<file path="src/rtl/bus_line_filler.sv">
// Cache-line bus filler: issues LINE_WORDS critical-word-first beats per request.
// Optional per-beat timeout abort is enabled with `define BUS_TIMEOUT_EN.
module bus_line_filler #(
  parameter int LINE_WORDS     = 8,
  parameter int TIMEOUT_CYCLES = 255
) (
  input  logic        clk,
  input  logic        Nrst,
  input  logic        req_valid,
  output logic        req_ready,
  input  logic [31:0] req_addr,
  input  logic        req_wr,
  input  logic [31:0] wr_data,
  output logic        wr_pop,
  output logic [31:0] rd_data,
  output logic        rd_valid,
  output logic        done,
  output logic        err,
  output logic [31:0] bus_addr,
  output logic [31:0] bus_wdata,
  output logic        bus_rd,
  output logic        bus_wr,
  input  logic [31:0] bus_rdata,
  input  logic        bus_ready
);
  localparam int K = $clog2(LINE_WORDS);
  localparam logic [K-1:0] LAST = K'(LINE_WORDS - 1);

  if (LINE_WORDS < 2 || LINE_WORDS > 16 || (LINE_WORDS & (LINE_WORDS - 1)) != 0) begin : g_bad_lw
    $error("LINE_WORDS must be a power of two in 2..16");
  end
  if (TIMEOUT_CYCLES < 1) begin : g_bad_to
    $error("TIMEOUT_CYCLES must be at least 1");
  end

  typedef enum logic [1:0] {IDLE, XFER, DONE} state_t;

  state_t        state;
  logic [29-K:0] base_q;
  logic [K-1:0]  idx_q, beat_q;
  logic          wr_q;
  logic          in_xfer, abort;
  logic          unused_ok;

  assign unused_ok = &{1'b0, req_addr[1:0]};
  assign in_xfer   = (state == XFER);

  assign req_ready = (state == IDLE);
  assign done      = (state == DONE);
  assign bus_rd    = in_xfer && !wr_q;
  assign bus_wr    = in_xfer && wr_q;
  assign bus_addr  = in_xfer ? {base_q, idx_q, 2'b00} : '0;
  assign bus_wdata = bus_wr ? wr_data : '0;
  assign wr_pop    = bus_wr && bus_ready;

`ifdef BUS_TIMEOUT_EN
  localparam int TW = $clog2(TIMEOUT_CYCLES + 1);
  logic [TW-1:0] to_q;
  logic          err_q;

  // Counts consecutive stalled XFER cycles; any completed beat restarts it.
  assign abort = in_xfer && !bus_ready && (to_q == TW'(TIMEOUT_CYCLES - 1));
  assign err   = err_q;

  always_ff @(posedge clk or negedge Nrst) begin
    if (!Nrst) begin
      to_q  <= '0;
      err_q <= 1'b0;
    end else begin
      to_q  <= (!in_xfer || bus_ready) ? '0 : to_q + 1'b1;
      err_q <= abort || (err_q && state != DONE);
    end
  end
`else
  assign abort = 1'b0;
  assign err   = 1'b0;
`endif

  always_ff @(posedge clk or negedge Nrst) begin
    if (!Nrst) begin
      state    <= IDLE;
      base_q   <= '0;
      idx_q    <= '0;
      beat_q   <= '0;
      wr_q     <= 1'b0;
      rd_data  <= '0;
      rd_valid <= 1'b0;
    end else begin
      rd_valid <= 1'b0;
      case (state)
        IDLE: if (req_valid) begin
          base_q <= req_addr[31:K+2];
          idx_q  <= req_addr[K+1:2];
          wr_q   <= req_wr;
          beat_q <= '0;
          state  <= XFER;
        end
        XFER: if (bus_ready) begin
          // Word index wraps within the line; upper address bits stay fixed.
          idx_q  <= idx_q + 1'b1;
          beat_q <= beat_q + 1'b1;
          if (!wr_q) begin
            rd_data  <= bus_rdata;
            rd_valid <= 1'b1;
          end
          if (beat_q == LAST) state <= DONE;
        end else if (abort) begin
          state <= DONE;
        end
        DONE:    state <= IDLE;
        default: state <= IDLE;
      endcase
    end
  end
endmodule
</file>
<file path="config.mk">
export PLATFORM = asap7
export DESIGN_NAME = bus_line_filler
export DESIGN_NICKNAME = d
export VERILOG_FILES = /design/src/rtl/bus_line_filler.sv
export SDC_FILE = /design/constraint.sdc
export NUM_CORES = 1
export LEC_CHECK = 0
export BUFFER_PORTS_ARGS = -buffer_cell BUFx3_ASAP7_75t_R
export CAP_MARGIN = 10
export CORE_ASPECT_RATIO = 0.8
export CORE_UTILIZATION = 35
export CORNER = TC
export CTS_CLUSTER_DIAMETER = 5
export DETAILED_ROUTE_END_ITERATION = 7
export PLACE_DENSITY_LB_ADDON = 0.3
export SLEW_MARGIN = 20
export SYNTH_ARGS = -nofsm -noshare
export SYNTH_HDL_FRONTEND = slang
export SYNTH_SLANG_ARGS = --single-unit
</file>
<file path="constraint.sdc">
# times in ps, capacitances in fF
create_clock -name clk -period 700 [get_ports clk]
set_input_delay 0 -clock clk [delete_from_list [all_inputs] [get_ports clk]]
set_output_delay 0 -clock clk [all_outputs]
set_load 10 [all_outputs]
</file>
Yosys cells after proc, flatten, opt, wreduce, memory -nomap -nowiden
Index checks and enable logic that the tools add are counted.
- register bits after elaboration: 69
- input bits: 101
- output and inout port bits: 103
- add/subtract/negate cells: 2
- equality and inequality tests: 6
- multiplexer cells: 15
- bitwise logic cells: 1
- reductions and logical operators: 10
- operators with widths (kind ; number):
    two-way mux 32 bit ; 2
    two-way mux 3 bit ; 4
    one-hot mux 3 bit (2 select lines) ; 2
    AND reduction 3 bit ; 3
    adder 3 x 1 -> 3 bit (second input constant) ; 2
    two-way mux 2 bit ; 3
    inequality test 2 bit (second input constant) ; 2
    one-hot mux 2 bit (2 select lines) ; 1
    equality test 3 bit (second input constant) ; 1
    logical AND 1 bit ; 3
    two-way mux 1 bit ; 3
    equality test 2 x 1 -> 1 bit (second input constant) ; 1
    equality test 2 bit (second input constant) ; 1
    logical NOT 2 bit ; 1
    inequality test 2 x 1 -> 1 bit (second input constant) ; 1
    AND reduction 2 bit ; 1
    nonzero test 2 bit ; 1
    logical NOT 1 bit ; 1
    inverter 1 bit ; 1

Depth between registers and ports, before layout
Gate-level depths: netlist of run 1.
- depth after elaboration: 4
- mapped depth: 6
- mapped depth without buffers: 4

Worst setup path before layout of run 1
Ideal clock, no wire load.
- kind: register to output
- from: register state[0]
- to: output port bus_wdata[14]
- arrival: 246.3 ps
- data required time: 700.0 ps
- setup slack: 453.7 ps
- cell stages (with the launch flop): 6
- buffers on the path: 2
- path through: DFFASRHQNx1 INVx3 BUFx3 AND3x4 BUFx3 AND2x2
- word-level cells in the longest chain between the ends: 3
- RTL lines (item ; RTL line ; source):
    start, declared ; 38 ; state_t state;
    start signal, assigned ; 81 ; state <= IDLE;
    start signal, assigned ; 96 ; state <= XFER;
    start signal, assigned ; 106 ; if (beat_q == LAST) state <= DONE;
    equality test 2 x 1 -> 1 bit ; 46 ; assign in_xfer = (state == XFER);
    logical AND 1 bit ; 51 ; assign bus_wr = in_xfer && wr_q;
    net bus_wr ; 22 ; output logic bus_wr,
    two-way mux 32 bit ; 53 ; assign bus_wdata = bus_wr ? wr_data : '0;
    end, declared ; 20 ; output logic [31:0] bus_wdata,
The timed path passes the listed nets, and every way through them passes these cells.

Final worst setup path of run 1
- from: register state[1]
- to: output port bus_addr[5]
- word-level cells in the longest chain between the ends: 2
- RTL lines (item ; RTL line ; source):
    equality test 2 x 1 -> 1 bit ; 46 ;
    two-way mux 32 bit ; 52 ; assign bus_addr = in_xfer ? {base_q, idx_q, 2'b00} : '0;
    end, declared ; 19 ; output logic [31:0] bus_addr,
Every way passes these cells.

==> metrics.txt, run 1 <==
status=finished, final reports clean; Hold Fails Final Rpt=0; GRT Util Overall=8.24%; setup repair bufs after CTS=0; CTS buffer count=9; Multi-input gate area=20.1 um^2; vias after detailed routing=5009; Max Cap Viol=0; M4 wire length=about 160 um; Startpoint Class=register; io pins=roughly 200; Worst-path clk slew=23 ps; Final #Nets=around 900; Post-DRT Antenna Nets=0; Slew headroom=between 20% and 30%; Synth area leaders=DFFASRHQNx1 51%, NOR2x1 15%, AO21x1 7.2%; die area=between 150 and 200 um^2; largest net degree at the start of global routing=70; Layout area overhead=72.3%; Post-DP HPWL=just over 900 um; Die Y=roughly 13 um; Longest Clk Path Bufs=2; CP dominant cell by count=BUFx3; leakage power=67.8 nW; Cell Pwr Density=12800 mW/mm^2; Filler cells=between 700 and 800; Port Buf Inserts=just under 200; # rows=39; slowest CP cell=NAND2x1; M2 wire length=a little under 500 um; TritonCTS clock tree=done; actual slew at the worst max-slew pin=between 200 and 250 ps; period utilisation layout=about 60%; DRT iter0 DRCs=roughly 140; Post-Synthesis Cells=approximately 360; Starting Density=between 30 and 40%; critical path class=reg2out; CTS sink count=69; max-slew violations=0; Seq cells post-synth=between 60 and 70; WP data required=about 700 ps; Pre-Repair DR Iteration Count=3; Clock Skew=around 3.5 ps; Die W=15.5 um; first-pass GRT wire length=around 2100 um; Yosys top cell area share=about half; CP top delay family=simple AND/OR/NAND/NOR gates; core region area=about 140 um^2; Crit Path Max Fanout=21; CP cell instances=NAND2x1 -> BUFx3 -> NOR2x1 -> BUFx3; DRC Markers=0; design area=87.9 um^2; netlist area before placement=roughly 50 um^2; Synth warnings=1; share of cells above drive strength 1=approximately three fifths; Seq/Total Area, Yosys=51.3%; Setup TNS=0 ps; Area after DPL=about 71 um^2; Mapped Avg Cell Area=approximately 0.14 um^2; CTS resizes=0; sequential cell area=about 26 um^2; data arrival time of the worst path=between 400 and 500 ps; Yosys top cell by area=DFFASRHQNx1; Setup WS pre-CTS=roughly 320 ps; Largest stage delay, worst path=roughly 120 ps; later-pin clock latency in the skew report=a little over 60 ps; routability cong.=approximately 0.57; Worst VDD drop=between 0.003 and 0.004 V; total gr overflow=0; Max Freq=between 2000 and 2500 MHz; worst path bufs/invs=2; vias in the first global route=approximately 4600; Root Driver=BUFx4; Final WS setup=between 200 and 300 ps; number of diodes=0; Min-Delay Path Class=in2reg; routed wire length=1430 um; vias per inst=about 5.5; Final Critical Period=between 400 and 500 ps; endpoint class of the critical path=primary output; WL per Instance=roughly 1.6 um; final setup vio count=0; unrepaired setup endpoints after global routing=false; Yosys cell types=28; Max H-tree Level=3; M3 Wirelength=approximately 680 um
==> worst paths after layout <==
check,start,depth (start not counted),slack [ps],to
min reg2reg,beat_q[2],1,63,beat_q[2]
min,req_addr[16],5,4,base_q[11]
max,state[1],4,278,bus_addr[5]
min in group asynchronous,Nrst,6,11,base_q[0]
max in group asynchronous,Nrst,7,583,rd_data[6]
max reg2reg,state[1],5,300,idx_q[2]
==> area by class of cell <==
type | count | area share [%]
clock buffers | 13 | 1.64
clock inverters | 3 | 0.249
inverters | 46 | 2.32
multi-input cells | 218 | 22.9
flip-flops and latches | 69 | 29.8
well taps | 78 | 2.59
tie cells | 72 | 3.58
repair buffers | 406 | 37.0
==> layer usage <==
metal / track usage [%] / share of wire, % / vias to the layer above
M5: 3.40 / 6.1 / 0
M4: 4.72 / 11 / 132
M2: 17.2 / 35 / 2547
M7: 0 / 0 / -
M1: - / - / 1974
M3: 15.4 / 48 / 356
M6: 0 / 0 / 0
==> Yosys cell counts, drive strengths merged <==
master / instances
OR3: 2
AOI21: 1
AND2: 37
NOR2: 87
BUF: 26
NAND2: 3
DFFASRHQN: 69
AO32: 2
OA21: 1
AND3: 9
TIELO: 1
AND4: 2
OA211: 4
OAI22: 2
AOI22: 1
INV: 46
OR5: 2
OR4: 1
AO21: 62
TIEHI: 1
AOI211: 1
AND5: 1
==> worst min-delay path, stage by stage <==
cell    delay, ps
BUFx2          15
BUFx3          16
BUFx2          17
AO21x1         19
BUFx2          18
==> registers in the layout (all words and copies together), names as in the netlist <==
signal / cells
rd_data: 32
base_q: 27
beat_q: 3
idx_q: 3
state: 2
rd_valid: 1
wr_q: 1
==> metrics by stage <==
stage,std cells,util [%],hold slack (ps),power (mW)
6_report,905,62.1,4.46,1.12
2_1_floorplan,431,-,-21.2,0.816
3_3_place_gp,685,50.4,22.1,0.960
4_1_cts,843,58.9,-45.2,1.10
3_5_place_dp,685,50.4,22.2,0.965
5_1_grt,905,62.1,0.311,1.16
==> logic make-up after synthesis <==
family / after synthesis / synth area share, %
AOI/OAI and AO/OA: 74 / 14.2
buffers and inverters: 72 / 9.20
DFF: 69 / 51.3
other: 2 / 0.171
and+or+nand+nor: 144 / 25.2
==> what timing repair did <==
| item | CTS | global route |
|---|---|---|
| endpoints found under the setup margin | 0 | 0 |
| hold buffers | 142 | 62 |
| endpoints found under the hold margin | 136 | 92 |
==> power breakdown <==
part | internal (mW) | switching (mW) | total (mW) | leakage, nW
clock network | 0.0382 | 0.0404 | 0.0786 | 1.99
registers | 0.200 | 0.0513 | 0.251 | 11.9
logic | 0.303 | 0.491 | 0.794 | 53.9
total | 0.541 | 0.583 | 1.12 | 67.8
==> placed cells by master (no fill, tap or decap), types with 2 or more instances in the layout <==
master / n
AND2x2: 37
AND3x1: 8
AND4x1: 2
AO21x1: 42
AO21x2: 20
AO32x1: 2
BUFx2: 206
BUFx3: 202
BUFx4: 9
DFFASRHQNx1: 69
INVx1: 45
INVx3: 4
NAND2x1: 3
NOR2x1: 87
OA211x2: 4
OAI22x1: 2
OR3x1: 2
OR5x1: 2
TIEHIx1: 69
TIELOx1: 3
(Power assumes the default switching activity.)
==> inputs of run 2 (changes only) <==
- clock period: 700 -> 430 ps (I/O delays scaled with it)
==> run 2 against run 1 <==
Against the previous run:
- register-to-register slack got worse by 200 ps
- first-iteration DRC count shrank 21%
- non-clock buffer count rose by 4
- routed wire length rose by 0.14%
- setup slack worse by 220 ps
- hold slack got worse by 0.061 ps
- die area stayed put
- flip-flop and latch count stayed put
- critical path type unchanged
- clock skew up 0.26 ps
==> metrics.txt, run 2 (synthesized netlist as in run 1, its figures left out) <==
max-slew violations=0; Post-DRT Antenna Nets=0; CTS buffer count=9; io pins=just over 200; Die W=15.5 um; TritonCTS clock tree=done; routed wire length=1430 um; DRC Markers=0; DRT iter0 DRCs=approximately 110; final setup vio count=0; GRT Util Overall=8.23%; WP data required=around 430 ps; Layout area overhead=73.7%; actual slew at the worst max-slew pin=between 150 and 200 ps; CTS resizes=0; Max H-tree Level=3; Clock Skew=around 3.8 ps; dpl cells=between 600 and 700; # rows=39; Die Y=approximately 13 um; Crit Path Max Fanout=14; critical path class=reg2out; Hold Fails Final Rpt=0; leakage power=69.3 nW; biggest regs=rd_data (32), base_q (27); vias per inst=5.49; later-pin clock latency in the skew report=~63 ps; Longest Clk Path Bufs=2; Startpoint Class=register; Final Critical Period=roughly 370 ps; max reg flops=32; setup repair bufs after CTS=0; Root Driver=BUFx4; commonest non-fill, non-tap cell in the layout=BUFx2; non-filler cells, final=between 900 and 1000; first-pass GRT wire length=~2100 um; Max Freq=2710 MHz; Post-DP HPWL=about 950 um; Final #Nets=around 900; vias after detailed routing=around 5000; Worst VDD drop=around 0.0059 V; commonest non-fill, non-tap cells in the layout=206 x BUFx2, 200 x BUFx3, 87 x NOR2x1; core region area=~140 um^2; total gr overflow=0; endpoint class of the critical path=primary output; share of cells above drive strength 1=roughly 60%; period utilisation layout=roughly 86%; routability cong.=0.576; vias in the first global route=between 4000 and 5000; CTS sink count=between 60 and 70; Pre-Repair DR Iteration Count=3; Slew headroom=47.8%; Max Cap Viol=0; data arrival time of the worst path=368 ps; Port Buf Inserts=slightly below 200; Power Total=1.85 mW; status=finished, final reports clean; Worst-path clk slew=around 21 ps; die area=198 um^2; Starting Density=approximately 36%; WL per Instance=~1.6 um; Min-Delay Path Class=in2reg; unrepaired setup endpoints after global routing=false; largest net degree at the start of global routing=70; Largest Register=rd_data; final core utilization=a little over three fifths; number of diodes=0; Setup TNS=0 ps; Cell Pwr Density=20800 mW/mm^2
## run 2: changes by cell type in the layout (fill, tap and decap cells not counted), sizes merged
cell  previous run  this run
BUF            419       422
INV             49        50
## run 2: per-stage QoR
stage	worst slack [ps]	area [um^2]	hold slack [ps]
3_5_place_dp	135	71.8	22.7
4_1_cts	62.9	84.0	-45.9
3_3_place_gp	134	71.8	22.4
2_1_floorplan	184	54.1	-21.2
6_report	61.6	88.7	4.40
5_1_grt	44.6	88.7	0.132
## run 2: cell type report
cell class                      instances  area (um^2)
Clock buffer                           12         1.53
Clock inverter                          4        0.321
Fill cell                             730         52.9
Inverter                               46         2.04
Multi-Input combinational cell        218         20.1
Sequential cell                        69         26.2
Tap cell                               78         2.27
Tie cell                               72         3.15
Timing Repair Buffer                  410         33.1
## run 2: timing repair
| action | in CTS | in global routing |
|---|---|---|
| hold endpoints to repair | 136 | 99 |
| setup endpoints to repair | 0 | 0 |
| hold buffers | 142 | 64 |
## run 2: layer usage
| layer | GRT usage [%] | routed length (um) | vias up |
|---|---|---|---|
| M1 | - | - | 1982 |
| M5 | 3.30 | 89 | 0 |
| M6 | 0 | 0 | 0 |
| M3 | 15.6 | 676 | 354 |
| M4 | 4.95 | 167 | 135 |
| M7 | 0 | 0 | - |
| M2 | 16.8 | 496 | 2521 |
## run 2: power by group
part           internal [mW]  total, mW  leakage, nW  switching, mW
logic                  0.498       1.30         55.0          0.802
clock network         0.0706      0.140         2.35         0.0694
registers              0.325      0.408         11.9         0.0832
## run 2: final timing paths
check                      cells after the start  slack [ps]            to  startpoint
max                                            5          62  bus_addr[11]    state[0]
min                                            4           4      state[0]   req_valid
max reg2reg                                    6          97    rd_data[0]    state[0]
min reg2reg                                    1          62     beat_q[2]   beat_q[2]
max in group asynchronous                      5         368    rd_data[6]        Nrst
min in group asynchronous                      5          20   rd_data[17]        Nrst
## run 2: worst max-delay path: stages, from the launching register on
cell,delay [ps]
DFFASRHQNx1,90
INVx3,36
NAND2x1,75
BUFx3,50
NOR2x1,17
BUFx3,32
==> inputs of run 3 (changes only) <==
- REMOVE_ABC_BUFFERS: not set -> 1
==> run 3 against run 2 <==
Against the previous run:
- routed wire length is 4.8% lower
- register-to-register slack worse by 15 ps
- highest routed layer is now M6
- setup slack worse by 9.4 ps
- combinational power hardly changed
- global-route usage is 0.13 points lower
- critical endpoint is now bus_addr[6]
- final cell count is 0.44% lower
- core utilization is 0.50 points lower
==> metrics.txt, run 3 (synthesized netlist as in run 1, its figures left out) <==
Post-DRT Antenna Nets=0; CTS sink count=69; final core utilization=between 60% and 70%; non-filler cells, final=905; Setup TNS=0 ps; Min-Delay Path Class=in2reg; vias after detailed routing=4871; TritonCTS clock tree=done; die area=198 um^2; Slew headroom=42.9%; Clock Skew=3.33 ps; critical path class=reg2out; CP dominant cell by count=BUFx3; routability cong.=0.567; status=finished, final reports clean; Final #Nets=a little over 900; Max Cap Viol=0; number of diodes=0; vias per inst=roughly 5.4; CTS buffer count=9; Startpoint Class=register; unrepaired setup endpoints after global routing=false; later-pin clock latency in the skew report=between 60 and 70 ps; Max H-tree Level=3; Largest stage delay, worst path=between 90 and 100 ps; sequential cell area=~26 um^2; Final WS setup=about 52 ps; slowest CP cell=DFFASRHQNx1; share of cells above drive strength 1=just under 60%; worst path bufs/invs=3; io pins=between 200 and 250; GRT Util Overall=between 8 and 9%; Cell Pwr Density=20700 mW/mm^2; Die Y=between 10 and 15 um; WP data required=approximately 430 ps; Worst-path clk slew=approximately 23 ps; Worst VDD drop=slightly below 0.007 V; commonest non-fill, non-tap cells in the layout=203 x BUFx2, 203 x BUFx3, 87 x NOR2x1; # rows=39; core region area=142 um^2; Pre-Repair DR Iteration Count=4; CP top delay family=buffers and inverters; Multi-input gate area=roughly 20 um^2; Post-DP HPWL=about 910 um; CTS resizes=0; WL per Instance=roughly 1.5 um; Longest Clk Path Bufs=2; DRT iter0 DRCs=132; max-slew violations=0; routed wire length=1360 um; Max Freq=~2600 MHz; DRC Markers=0; Crit Path Max Fanout=23; Root Driver=BUFx4; CP cell instances=INVx3 -> NAND2x1 -> BUFx3 -> NOR2x1 -> BUFx3; largest net degree at the start of global routing=70; endpoint class of the critical path=primary output; Largest Register=rd_data; Setup WS pre-CTS=between 100 and 150 ps; dpl cells=687; Port Buf Inserts=198; first-pass GRT wire length=around 2100 um; Hold Fails Final Rpt=0; Power Total=roughly 1.8 mW; period utilisation layout=slightly below 90%; actual slew at the worst max-slew pin=183 ps; leakage power=a little under 70 nW; biggest regs=rd_data (32), base_q (27); Final Critical Period=378 ps; Die W=15.5 um; Starting Density=36.0%; Filler cells=735; Layout area overhead=72.3%; final setup vio count=0; total gr overflow=0; max reg flops=32; data arrival time of the worst path=around 380 ps; vias in the first global route=between 4000 and 5000
run 3: cell type report:
cell class	instances	share of cell area [%]
clock buffers	11	1.36
clock inverters	5	0.464
inverters	46	2.32
multi-input cells	218	22.8
flip-flops and latches	69	29.7
well taps	78	2.59
tie cells	72	3.58
repair buffers	406	37.1
run 3: report_power, final:
group	total [mW]	internal, mW	leakage, nW	switching [mW]
Clock	0.126	0.0548	1.91	0.0708
Sequential	0.405	0.325	11.9	0.0805
Combinational	1.29	0.492	54.2	0.799
Total	1.82	0.871	68.1	0.950
run 3: repair_timing:
item	CTS	global route
endpoints found under the hold margin	137	94
hold buffers	141	61
setup buffers	0	0
run 3: worst register-to-register path: cells and delay by family (launching register included):
family	cells	stage delay, ps
DFF	1	92
AOI/OAI and AO/OA	1	28
and+or+nand+nor	2	114
buffers and inverters	3	111
run 3: path summary, 6_finish.rpt:
check                      cells after the start         from  slack, ps     endpoint
setup / recovery                               5     state[0]         52  bus_addr[6]
hold / removal                                 6  req_addr[3]          2     idx_q[1]
setup reg to reg                               6     state[0]         82   rd_data[8]
hold reg to reg                                1    beat_q[2]         64    beat_q[2]
max in group asynchronous                      5         Nrst        359    base_q[9]
min in group asynchronous                      5         Nrst         15  rd_data[29]
run 3: metal layers:
| metal | up-vias | GRT usage, % | wire length [um] |
|---|---|---|---|
| M7 | - | 0 | 0 |
| M6 | 0 | 0.279 | 1 |
| M5 | 2 | 3.11 | 77 |
| M4 | 102 | 5.92 | 191 |
| M3 | 333 | 15.8 | 651 |
| M2 | 2460 | 15.0 | 438 |
| M1 | 1974 | - | - |
run 3: metrics by stage:
stage | area, um^2 | hold WS (ps)
detailed placement | 71.6 | 23.2
floorplan | 51.4 | -21.2
CTS | 83.5 | -46.3
global route | 87.9 | 0.0342
global placement | 71.6 | 23.2
finish | 87.9 | 2.49
